## config.mk

```make
export PLATFORM = ihp-sg13g2
export DESIGN_NAME = shift_right_seq
export DESIGN_NICKNAME = d
export VERILOG_FILES = /design/src/rtl/shift_right_seq.sv
export SDC_FILE = /design/constraint.sdc
export NUM_CORES = 1
export LEC_CHECK = 0
export BUFFER_PORTS_ARGS = -buffer_cell sg13g2_buf_2
export CAP_MARGIN = 20
export CORE_MARGIN = 17
export CORE_UTILIZATION = 45
export CTS_CLUSTER_DIAMETER = 80
export CTS_CLUSTER_SIZE = 7
export DETAILED_ROUTE_END_ITERATION = 8
export GPL_TIMING_DRIVEN = 0
export PLACE_DENSITY = 0.66
export RECOVER_POWER = 25
export SYNTH_ARGS = -nofsm -noshare
export SYNTH_HDL_FRONTEND = slang
export SYNTH_SLANG_ARGS = --single-unit
```

## constraint.sdc

```tcl
create_clock -name clk -period 1.7 [get_ports clk]
set_clock_uncertainty 0.1 [all_clocks]
set_input_delay 0.17 -clock clk [delete_from_list [all_inputs] [get_ports clk]]
set_output_delay 0.17 -clock clk [all_outputs]
set_load 0.01 [all_outputs]
```

## src/rtl/shift_right_seq.sv

```systemverilog
// Multi-cycle logarithmic right shifter (logical/arithmetic) with valid/ready on both sides.
// One shifter stage per clock; the result is held in R until the consumer accepts it.
module shift_right_seq #(
    parameter int WIDTH = 32
) (
    input  logic             clk,
    input  logic             rst_n,
    input  logic             in_valid,
    output logic             in_ready,
    input  logic [WIDTH-1:0] A,
    input  logic [WIDTH-1:0] B,
    input  logic             arith,
    output logic             out_valid,
    input  logic             out_ready,
    output logic [WIDTH-1:0] R
);

    localparam int SHW = $clog2(WIDTH);
    localparam logic [SHW-1:0] LAST_STAGE = SHW'(SHW - 1);

    typedef enum logic [1:0] {
        IDLE = 2'd0,
        BUSY = 2'd1,
        DONE = 2'd2
    } state_t;

    state_t           state_q, state_d;
    logic [WIDTH-1:0] data_q, data_d;
    logic [WIDTH-1:0] r_q, r_d;
    logic [SHW-1:0]   shamt_q, shamt_d;
    logic [SHW-1:0]   cnt_q, cnt_d;
    logic             fill_q, fill_d;
    logic             out_valid_q, out_valid_d;

    logic [WIDTH-1:0] stage_s;
    logic             oor_s;
    logic             fill_in_s;

    // One logarithmic stage: shift right by 2^idx, filling vacated bits with f.
    function automatic logic [WIDTH-1:0] shift_stage(input logic [WIDTH-1:0] d,
                                                     input logic             f,
                                                     input logic [SHW-1:0]   idx);
        logic [WIDTH-1:0] fmask;
        fmask = ~({WIDTH{1'b1}} >> (WIDTH'(1) << idx));
        return (d >> (WIDTH'(1) << idx)) | (f ? fmask : {WIDTH{1'b0}});
    endfunction

    assign stage_s   = shamt_q[cnt_q] ? shift_stage(data_q, fill_q, cnt_q) : data_q;
    assign oor_s     = |B[WIDTH-1:SHW];
    assign fill_in_s = arith & A[WIDTH-1];

    // Next-state and datapath update for the IDLE/BUSY/DONE sequence.
    always_comb begin
        state_d     = state_q;
        data_d      = data_q;
        r_d         = r_q;
        shamt_d     = shamt_q;
        cnt_d       = cnt_q;
        fill_d      = fill_q;
        out_valid_d = out_valid_q;
        case (state_q)
            IDLE: begin
                if (in_valid) begin
                    fill_d  = fill_in_s;
                    cnt_d   = {SHW{1'b0}};
                    state_d = BUSY;
                    // Out-of-range amounts collapse to an all-fill word shifted by zero.
                    if (oor_s) begin
                        data_d  = {WIDTH{fill_in_s}};
                        shamt_d = {SHW{1'b0}};
                    end else begin
                        data_d  = A;
                        shamt_d = B[SHW-1:0];
                    end
                end else begin
                    state_d = IDLE;
                end
            end
            BUSY: begin
                data_d = stage_s;
                cnt_d  = cnt_q + 1'b1;
                if (cnt_q == LAST_STAGE) begin
                    r_d         = stage_s;
                    out_valid_d = 1'b1;
                    state_d     = DONE;
                end else begin
                    state_d = BUSY;
                end
            end
            DONE: begin
                if (out_ready) begin
                    out_valid_d = 1'b0;
                    state_d     = IDLE;
                end else begin
                    state_d = DONE;
                end
            end
            default: begin
                out_valid_d = 1'b0;
                state_d     = IDLE;
            end
        endcase
    end

    // State and datapath registers.
    always_ff @(posedge clk or negedge rst_n) begin
        if (!rst_n) begin
            state_q     <= IDLE;
            data_q      <= {WIDTH{1'b0}};
            r_q         <= {WIDTH{1'b0}};
            shamt_q     <= {SHW{1'b0}};
            cnt_q       <= {SHW{1'b0}};
            fill_q      <= 1'b0;
            out_valid_q <= 1'b0;
        end else begin
            state_q     <= state_d;
            data_q      <= data_d;
            r_q         <= r_d;
            shamt_q     <= shamt_d;
            cnt_q       <= cnt_d;
            fill_q      <= fill_d;
            out_valid_q <= out_valid_d;
        end
    end

    assign in_ready  = (state_q == IDLE);
    assign out_valid = out_valid_q;
    assign R         = r_q;

endmodule

```

==> results of run 1 <==
-- tightest hold or removal path, cell delays in order --
cell and delay [ns]:
buf_2 0.05, a221oi_1 0.06, o21ai_1 0.08
-- how the worst max path moves through the flow --
stage | from | endpoint | depth (start not counted)
5_1_grt | cnt_q[2] | data_q[11] | 13
3_5_place_dp | cnt_q[1] | data_q[14] | 12
3_3_place_gp | cnt_q[1] | data_q[14] | 8
2_1_floorplan | cnt_q[3] | data_q[25] | 9
6_report | cnt_q[2] | R[9] | 12
4_1_cts | cnt_q[3] | R[28] | 12
-- metal layers --
metal / vias to the layer above / routed length [µm] / GRT usage (%)
Metal2: 3688 / 16400 / 32.1
Metal1: 3535 / - / -
Metal4: 116 / 5670 / 2.49
Metal5: - / 881 / 0.281
Metal3: 743 / 18400 / 24.6
-- registers in the layout (all words and copies together) (netlist names) --
name       count
fill_q         1
cnt_q          5
state_q        2
shamt_q        5
data_q        32
R             32
out_valid      1
-- cell usage after synthesis, types with 27 or more instances --
master and count:
buf_1 37, a21oi_1 55, buf_2 33, nand2b_1 30, nor2_1 58, a21o_1 27
inv_1 44, a221oi_1 56, dfrbpq_1 78, a22oi_1 31, nand2_1 91, o21ai_1 116
nand3_1 38, nor3_1 28
-- power by group through the flow --
| stage | logic [mW] | registers (mW) | clock network (mW) |
|---|---|---|---|
| finish | 8.45 | 4.10 | 2.02 |
| CTS | 7.18 | 4.06 | 2.04 |
| global placement | 5.90 | 4.07 | 0 |
| global route | 8.80 | 4.14 | 2.11 |
| detailed placement | 6.30 | 4.07 | 0 |
| floorplan | 3.94 | 3.96 | 0 |
-- timing repair --
| item | 4_1_cts | 5_1_grt |
|---|---|---|
| setup endpoints to repair | 72 | 67 |
| hold buffers | 27 | 0 |
| gates resized for setup | 120 | 75 |
| pin swaps | 25 | 59 |
| setup buffers | 21 | 51 |
| hold endpoints to repair | 27 | 0 |
-- cells by family (layout without fill, tap and decap cells) --
logic type	after synthesis	count (layout)	synth area share (%)
flip-flops	78	78	34.9
multiplexers	14	14	2.69
AND/OR/NAND/NOR	293	293	22.8
buffers and inverters	134	425	11.3
AO/OA/AOI/OAI	288	288	28.2
-- cell type report --
class                      count  share of cell area (%)
clock inverter                 2                  0.0708
inverter                      46                    1.65
sequential                    78                    24.9
timing repair buffer         278                    22.1
multi-input combinational    595                    38.9
clock buffer                  17                    4.87
buffer                        82                    7.51
-- per-stage QoR --
step           instances  setup slack [ns]  hold slack (ns)  TNS (ns)  cell area [µm²]
2_1_floorplan        807             0.338            0.167         0            10900
3_3_place_gp         909           -0.0875            0.173    -0.209            11900
3_5_place_dp         988            -0.836            0.175    -40.12            12400
4_1_cts             1054          -0.00260           0.0185  -0.00315            14400
5_1_grt             1098            -0.131           0.0130     -1.49            15400
6_report            1098           -0.0514           0.0275    -0.290            15400
==> flow_metrics.py, run 1 <==
metrics = {
    "run": {
        "cap_violations": 0,
    },
    "pwr": {
        "p_leak_nw": 647,
        "p_clk_share_pct": 13.9,
        "p_comb_share_pct": 58.0,
        "total_power_mw": 14.6,
        "p_switching_mw": 5.75,
        "vdd_drop_max_v": 0.0321,
        "powerDensity_mw_per_mm2": 948,
        "sw_frac_of_total_pct": 39.5,
        "internal-power_mw": 8.82,
        "seqPwrFrac_pct": 28.1,
    },
    "cts": {
        "cts_max_level": 4,
        "clk_pin_slew_ns": 0.03,
        "numCtsBuffers": 17,
        "cts.sinks": 78,
        "insertion_delay_ns": 0.30,
        "ctsLongestPathBuffers": 2,
        "cts_tree": "done",
        "cts_root_buffer": "buf_8",
    },
    "routing": {
        "postRouteAntennaNets": 0,
        "vias": 8082,
        "viasPerCell": 7.36,
        "drtIter0Drc": 900,
        "firstDrtPassIters": 5,
        "wl_mm": 41.4,
        "drc": 0,
        "wl_per_cell_um": 37.7,
    },
    "floorplanning": {
        "taps": 0,
        "ios": 103,
        "die-area_mm2": 0.0361,
        "start_util_pct": 46.5,
        "die_w_um": 190,
        "row_count": 40,
        "dieHeight_um": 190,
        "coreArea_mm2": 0.0235,
    },
    "yosys": {
        "synthTopCellsByArea": "dfrbpq_1 35%, o21ai_1 9.6%, a221oi_1 7.4%",
        "syn_area_mm2": 0.0109,
        "yosysWarnings": 1,
        "synth_top_area_share_pct": 34.9,
        "yosys.area.top_type": "dfrbpq_1",
        "synth_ff_type": "dfrbpq_1",
        "netlist-cell-type-count": 33,
        "syn_nets": 876,
        "ys_ff_latch": 78,
        "syn_inst": 807,
        "synth.avg_cell_area_um2": 13.6,
        "yosysSeqAreaShare_pct": 34.9,
    },
    "place": {
        "io_buffers": 102,
        "gp_congestion": 0.624,
        "hpwl_mm": 31.2,
    },
    "critical_path": {
        "critPathTopFamily": "compound AO/OA/AOI/OAI gates",
        "critPathKind": "reg -> reg",
        "worstReg2RegEnd": "R[9]",
        "worstPathMaxFanout": 8,
        "start_kind": "register",
        "reg2regPathDepth": 12,
        "cp.required_ns": 1.77,
        "reg2reg_from": "cnt_q[2]",
        "cp.buffers_inverters": 6,
        "cp_slowest_cell": "dfrbpq_2",
        "cp_common_cell": "buf_16",
        "cp.arrival_ns": 1.82,
        "critical-path-max-stage-delay_ns": 0.21,
        "r2r_slack_ns": -0.05,
        "crit_path_end_kind": "register",
        "path_cells": "buf_8, buf_16, nor3_2, buf_8, buf_16, buf_16, buf_16, a221oi_1, a22oi_1, o21ai_1, o21ai_1, o21ai_1",
    },
    "layout": {
        "drive_gt1_share_pct": 26.1,
        "nets": 1167,
        "fillCellCount": 1195,
        "layout_commonest_cell": "buf_2",
        "syn_to_final_growth_pct": 40.6,
        "final_util_pct": 65.4,
        "antenna_cells": 0,
        "mostFrequentLayoutCells": "154 x buf_2, 116 x o21ai_1, 99 x buf_1",
        "multi_input_area_mm2": 0.00599,
        "regArea_mm2": 0.00383,
    },
    "min_path": {
        "hp-class": "in -> reg",
        "whs_path_depth": 3,
        "hp-start": "A[30]",
        "min_to": "data_q[30]",
    },
    "global_routing": {
        "grt_pass1_wl_mm": 58.0,
        "grt_overflow": 0,
        "antenna_found_initial": 0,
        "grt_start_max_net_pins": 17,
        "grt_usage_pct": 14.6,
        "grt_pass1_vias": 7701,
    },
    "sta": {
        "slew_viol_final": 0,
        "fmax_mhz": 571,
        "fin_crit_ns": 1.75,
        "min_period_over_period_pct": 103,
        "fanout_violations": 1,
        "relSlewSlack_pct": 87.5,
        "post-route-worst-setup-slack_ns": -0.0514,
        "worst_slew_pin_slew_ns": 0.313,
        "hold_viol_final": 0,
        "setup_violations": 11,
        "rsz0062_at_grt": "yes",
    },
    "status": {
        "violations": "max-fanout violations, negative setup slack",
        "status": "finished with violations",
    },
}
(Power assumes the default switching activity.)
==> run 2: changes to the inputs <==
Settings changed: SETUP_SLACK_MARGIN from default to 0.4.
==> flow_metrics.py, run 2 (synthesized netlist as in run 1, its figures left out) <==
metrics = {
    "status": {
        "status": "finished with violations",
        "violations": "max-fanout violations, negative setup slack",
    },
    "layout": {
        "nets": 1238,
        "final_area_mm2": 0.0175,
        "layout_commonest_cell": "buf_2",
        "syn_to_final_growth_pct": 60.1,
        "antenna_cells": 0,
        "fillCellCount": 916,
        "mostFrequentLayoutCells": "165 x buf_2, 116 x o21ai_1, 115 x buf_1",
        "drive_gt1_share_pct": 33.1,
    },
    "critical_path": {
        "cp.arrival_ns": 1.90,
        "crit_path_end_kind": "register",
        "reg2regPathDepth": 12,
        "r2r_slack_ns": -0.14,
        "cp_slowest_cell": "a221oi_1",
        "cp.buffers_inverters": 6,
        "worstPathMaxFanout": 7,
        "cp.required_ns": 1.76,
        "worstReg2RegEnd": "data_q[15]",
        "reg2reg_from": "cnt_q[1]",
        "critical-path-max-stage-delay_ns": 0.23,
        "critPathTopFamily": "compound AO/OA/AOI/OAI gates",
        "path_cells": "buf_8, buf_16, buf_16, buf_16, buf_16, buf_1, nand2b_1, a221oi_1, o21ai_1, a221oi_1, a221oi_1, a221oi_1",
        "critPathKind": "reg -> reg",
        "cp-startpoint": "cnt_q[1]",
        "start_kind": "register",
    },
    "floorplanning": {
        "coreArea_mm2": 0.0235,
        "taps": 0,
        "die-area_mm2": 0.0361,
        "die_w_um": 190,
        "ios": 103,
        "dieHeight_um": 190,
        "start_util_pct": 46.5,
        "row_count": 40,
    },
    "pwr": {
        "powerDensity_mw_per_mm2": 952,
        "vdd_drop_max_v": 0.0316,
        "p_leak_nw": 594,
    },
    "routing": {
        "vias": 8891,
        "route.metal3.wl_mm": 18.9,
        "maxUsedRoutingLayer": "Metal5",
        "route.metal4.wl_mm": 8.52,
        "drtIter0Drc": 1429,
        "firstDrtPassIters": 6,
        "wl_mm": 46.5,
        "postRouteAntennaNets": 0,
        "viasPerCell": 7.61,
        "drc": 0,
        "wl_per_cell_um": 39.8,
        "wl_metal2_mm": 17.5,
    },
    "global_routing": {
        "grt_start_max_net_pins": 17,
        "grt_overflow": 0,
        "antenna_found_initial": 0,
        "grt_usage_pct": 15.7,
        "grt_pass1_vias": 8012,
        "grt_pass1_wl_mm": 62.5,
    },
    "cts": {
        "cts_max_level": 4,
        "cts.sinks": 78,
        "ctsLongestPathBuffers": 2,
        "cts_root_buffer": "buf_8",
        "clk_pin_slew_ns": 0.03,
        "numCtsBuffers": 17,
        "insertion_delay_ns": 0.30,
        "cts_tree": "done",
    },
    "place": {
        "pre_cts_ws_ns": -0.836,
        "placed_area_mm2": 0.0125,
        "io_buffers": 102,
        "gp_congestion": 0.636,
        "hpwl_mm": 31.0,
    },
    "sta": {
        "setup_violations": 29,
        "worst_slew_pin_slew_ns": 0.292,
        "fanout_violations": 1,
        "fin_hold_ws_ns": 0.0446,
        "hold_viol_final": 0,
        "post-route-worst-setup-slack_ns": -0.145,
        "min_period_over_period_pct": 109,
        "fin_crit_ns": 1.84,
        "rsz0062_at_grt": "yes",
        "slew_viol_final": 0,
        "relSlewSlack_pct": 88.4,
        "fin_tns_setup_ns": -1.77,
        "fmax_mhz": 542,
    },
    "min_path": {
        "whs_path_depth": 3,
        "hp-class": "in -> reg",
        "hp-start": "A[30]",
        "min_to": "data_q[30]",
    },
    "run": {
        "cap_violations": 0,
    },
}
[run 2: cell count changes in the layout (fill, tap and decap cells not counted), moves of 5 or more]
cell / delta
a21oi_1: -15
a21oi_2: +15
buf_1: +16
nor2_2: +6
nand2_1: -11
buf_16: +28
nor3_1: -9
buf_2: +11
nand2_2: +11
buf_8: +22
buf_4: -5
nor3_2: +9
nor2_1: -6
[run 2: layout make-up]
type                            count  area, µm²  share of cell area [%]
Sequential cell                    78       3830                    21.9
Timing Repair Buffer              343       4740                    27.1
Clock buffer                       17        749                    4.28
Clock inverter                      2       10.9                  0.0622
Multi-Input combinational cell    595       6190                    35.4
Inverter                           46        259                    1.48
Buffer                             88       1720                    9.84
[run 2: timing repair]
| action | 4_1_cts | 5_1_grt |
|---|---|---|
| endpoints found under the hold margin | 27 | 0 |
| hold buffers | 26 | 0 |
| resized for setup | 291 | 78 |
| setup buffers | 96 | 40 |
| setup endpoints to repair | 77 | 75 |
| pin swaps | 104 | 92 |
[run 2: through the flow]
stage | util [%] | total power [mW] | cells
final | 74.4 | 16.7 | 1169
after global routing | 74.4 | 17.1 | 1169
after CTS | 70.6 | 15.2 | 1129
after detailed placement | 53.2 | 10.4 | 988
after global placement | 50.8 | 10.0 | 909
after floorplan | - | 7.96 | 807
[run 2: how the worst max path moves through the flow]
stage / to / slack, ns / depth (start not counted)
after global routing: data_q[6] / -0.20 / 12
after detailed placement: R[7] / -0.84 / 13
after global placement: R[7] / -0.05 / 9
after floorplan: data_q[25] / 0.36 / 9
after CTS: data_q[3] / 0.04 / 11
final: data_q[15] / -0.14 / 12
[run 2: power by group]
part | internal (mW) | total (mW) | switching, mW
sequential | 3.59 | 4.11 | 0.524
combinational | 5.11 | 10.5 | 5.40
clock | 1.41 | 2.04 | 0.627
[run 2: worst min-delay path, stage by stage]
cell      delay [ns]
buf_2           0.06
a221oi_1        0.07
o21ai_1         0.08
[run 2: metal layers]
| metal | up-vias | global-route usage, % |
|---|---|---|
| Metal1 | 3697 | - |
| Metal2 | 3908 | 35.0 |
| Metal4 | 245 | 4.40 |
| Metal5 | - | 0.437 |
| Metal3 | 1041 | 24.6 |
==> run 3: changes to the inputs <==
Settings changed: CELL_PAD_IN_SITES_DETAIL_PLACEMENT from default to 1, CELL_PAD_IN_SITES_GLOBAL_PLACEMENT from default to 2, CORE_UTILIZATION 45 to 37, PLACE_DENSITY 0.66 to default, PLACE_DENSITY_LB_ADDON from default to 0.1.
==> flow_metrics.py, run 3 (synthesized netlist as in run 1, its figures left out) <==
metrics = {
    "critical_path": {
        "cp.arrival_ns": 1.99,
        "start_kind": "register",
        "cp.required_ns": 1.76,
        "worstPathMaxFanout": 8,
        "crit_path_end_kind": "register",
        "critPathKind": "reg -> reg",
    },
    "layout": {
        "layout_commonest_cell": "buf_2",
        "drive_gt1_share_pct": 34.9,
        "antenna_cells": 0,
        "nets": 1244,
        "instances_no_fill": 1175,
        "mostFrequentLayoutCells": "169 x buf_2, 116 x o21ai_1, 104 x buf_1",
        "syn_to_final_growth_pct": 61.1,
        "fillCellCount": 1862,
    },
    "sta": {
        "hold_viol_final": 0,
        "worst_slew_pin_slew_ns": 0.380,
        "fanout_violations": 1,
        "fin_crit_ns": 1.93,
        "slew_viol_final": 0,
        "fmax_mhz": 519,
        "post-route-worst-setup-slack_ns": -0.226,
        "rsz0062_at_grt": "yes",
        "min_period_over_period_pct": 113,
        "setup_violations": 54,
        "relSlewSlack_pct": 84.9,
    },
    "cts": {
        "cts.sinks": 78,
        "ctsLongestPathBuffers": 2,
        "cts_root_buffer": "buf_8",
        "clk_pin_slew_ns": 0.03,
        "insertion_delay_ns": 0.30,
        "numCtsBuffers": 17,
        "cts_tree": "done",
        "cts_max_level": 4,
    },
    "place": {
        "io_buffers": 102,
        "hpwl_mm": 36.3,
        "gp_congestion": 0.579,
        "pre_cts_ws_ns": -0.881,
        "placed_cells": 989,
    },
    "routing": {
        "viasPerCell": 7.23,
        "firstDrtPassIters": 5,
        "vias": 8490,
        "wl_per_cell_um": 43.4,
        "drc": 0,
        "postRouteAntennaNets": 0,
        "wl_mm": 51.0,
        "drtIter0Drc": 889,
    },
    "floorplanning": {
        "die_w_um": 206,
        "start_util_pct": 38.4,
        "die-area_mm2": 0.0424,
        "ios": 103,
        "coreArea_mm2": 0.0285,
        "dieHeight_um": 206,
        "taps": 0,
        "row_count": 44,
    },
    "pwr": {
        "powerDensity_mw_per_mm2": 965,
        "seqPwrFrac_pct": 24.3,
        "internal-power_mw": 10.2,
        "sw_frac_of_total_pct": 39.8,
        "p_clk_share_pct": 12.0,
        "vdd_drop_max_v": 0.0188,
        "p_comb_share_pct": 63.7,
        "p_leak_nw": 746,
        "p_switching_mw": 6.77,
    },
    "global_routing": {
        "grt_overflow": 0,
        "grt_pass1_wl_mm": 69.2,
        "grt_usage_pct": 15.1,
        "antenna_found_initial": 0,
        "grt_start_max_net_pins": 17,
        "grt_pass1_vias": 8240,
    },
    "status": {
        "status": "finished with violations",
        "violations": "max-fanout violations, negative setup slack",
    },
    "run": {
        "cap_violations": 0,
    },
    "min_path": {
        "hp-class": "in -> reg",
    },
}
run 3: cell count changes in the layout (fill, tap and decap cells not counted), sizes merged:
cell	change
buf	+6
run 3: worst max-delay path: stages (launching register included):
cell	delay [ns]
dfrbpq_1	0.18
buf_8	0.08
buf_16	0.07
buf_16	0.07
buf_1	0.08
buf_8	0.08
nor2b_1	0.08
buf_2	0.11
buf_8	0.09
a21oi_1	0.06
nand2b_1	0.11
a221oi_1	0.27
a221oi_1	0.13
buf_2	0.14
a221oi_1	0.13
run 3: final timing paths:
kind / startpoint / to / slack [ns] / cells past startpoint
worst max-delay path: cnt_q[1] / data_q[15] / -0.23 / 14
worst min-delay path: A[21] / data_q[21] / 0.03 / 4
worst max register to register: cnt_q[1] / data_q[15] / -0.23 / 14
worst min register to register: R[10] / R[10] / 0.18 / 2
max in group asynchronous: rst_n / data_q[19] / 0.59 / 5
min in group asynchronous: rst_n / data_q[29] / 0.28 / 3
run 3: final cells by class:
class	instances	area, µm²	share of cell area (%)
buffer	88	1640	9.33
clock buffer	17	749	4.25
multi-input combinational	595	6230	35.4
clock inverter	2	10.9	0.0618
inverter	46	263	1.49
sequential	78	3830	21.7
timing repair buffer	349	4890	27.8
run 3: per-layer routing:
metal	track usage, %	wire length [µm]	vias up
Metal2	35.0	23100	4061
Metal3	24.3	21700	657
Metal5	0.0911	641	-
Metal1	-	-	3706
Metal4	2.23	5490	66
run 3: metrics by stage:
stage               hold slack, ns  total power [mW]  util, %  setup TNS, ns  cell area, µm²
finish                      0.0338              17.0     61.8          -3.41           17600
global route                0.0457              17.5     61.8          -6.06           17600
CTS                         0.0287              15.5     58.5        -0.0443           16700
detailed placement           0.177              10.8     43.9         -45.26           12500
global placement             0.174              10.3     41.9         -0.418           11900
floorplan                    0.167              7.96        -              0           11000
run 3: what timing repair did:
item / 4_1_cts / 5_1_grt
setup endpoints to repair: 78 / 78
hold endpoints to repair: 27 / 0
hold buffers: 26 / 0
gates resized for setup: 317 / 64
setup buffers: 92 / 49
pin swaps: 119 / 97
run 3: power groups by stage:
stage                     sequential, mW  combinational [mW]  clock [mW]
final                               4.14                10.8        2.03
after global routing                4.18                11.2        2.12
after CTS                           4.09                9.31        2.05
after detailed placement            4.10                6.66           0
after global placement              4.09                6.16           0
after floorplan                     3.96                4.00           0
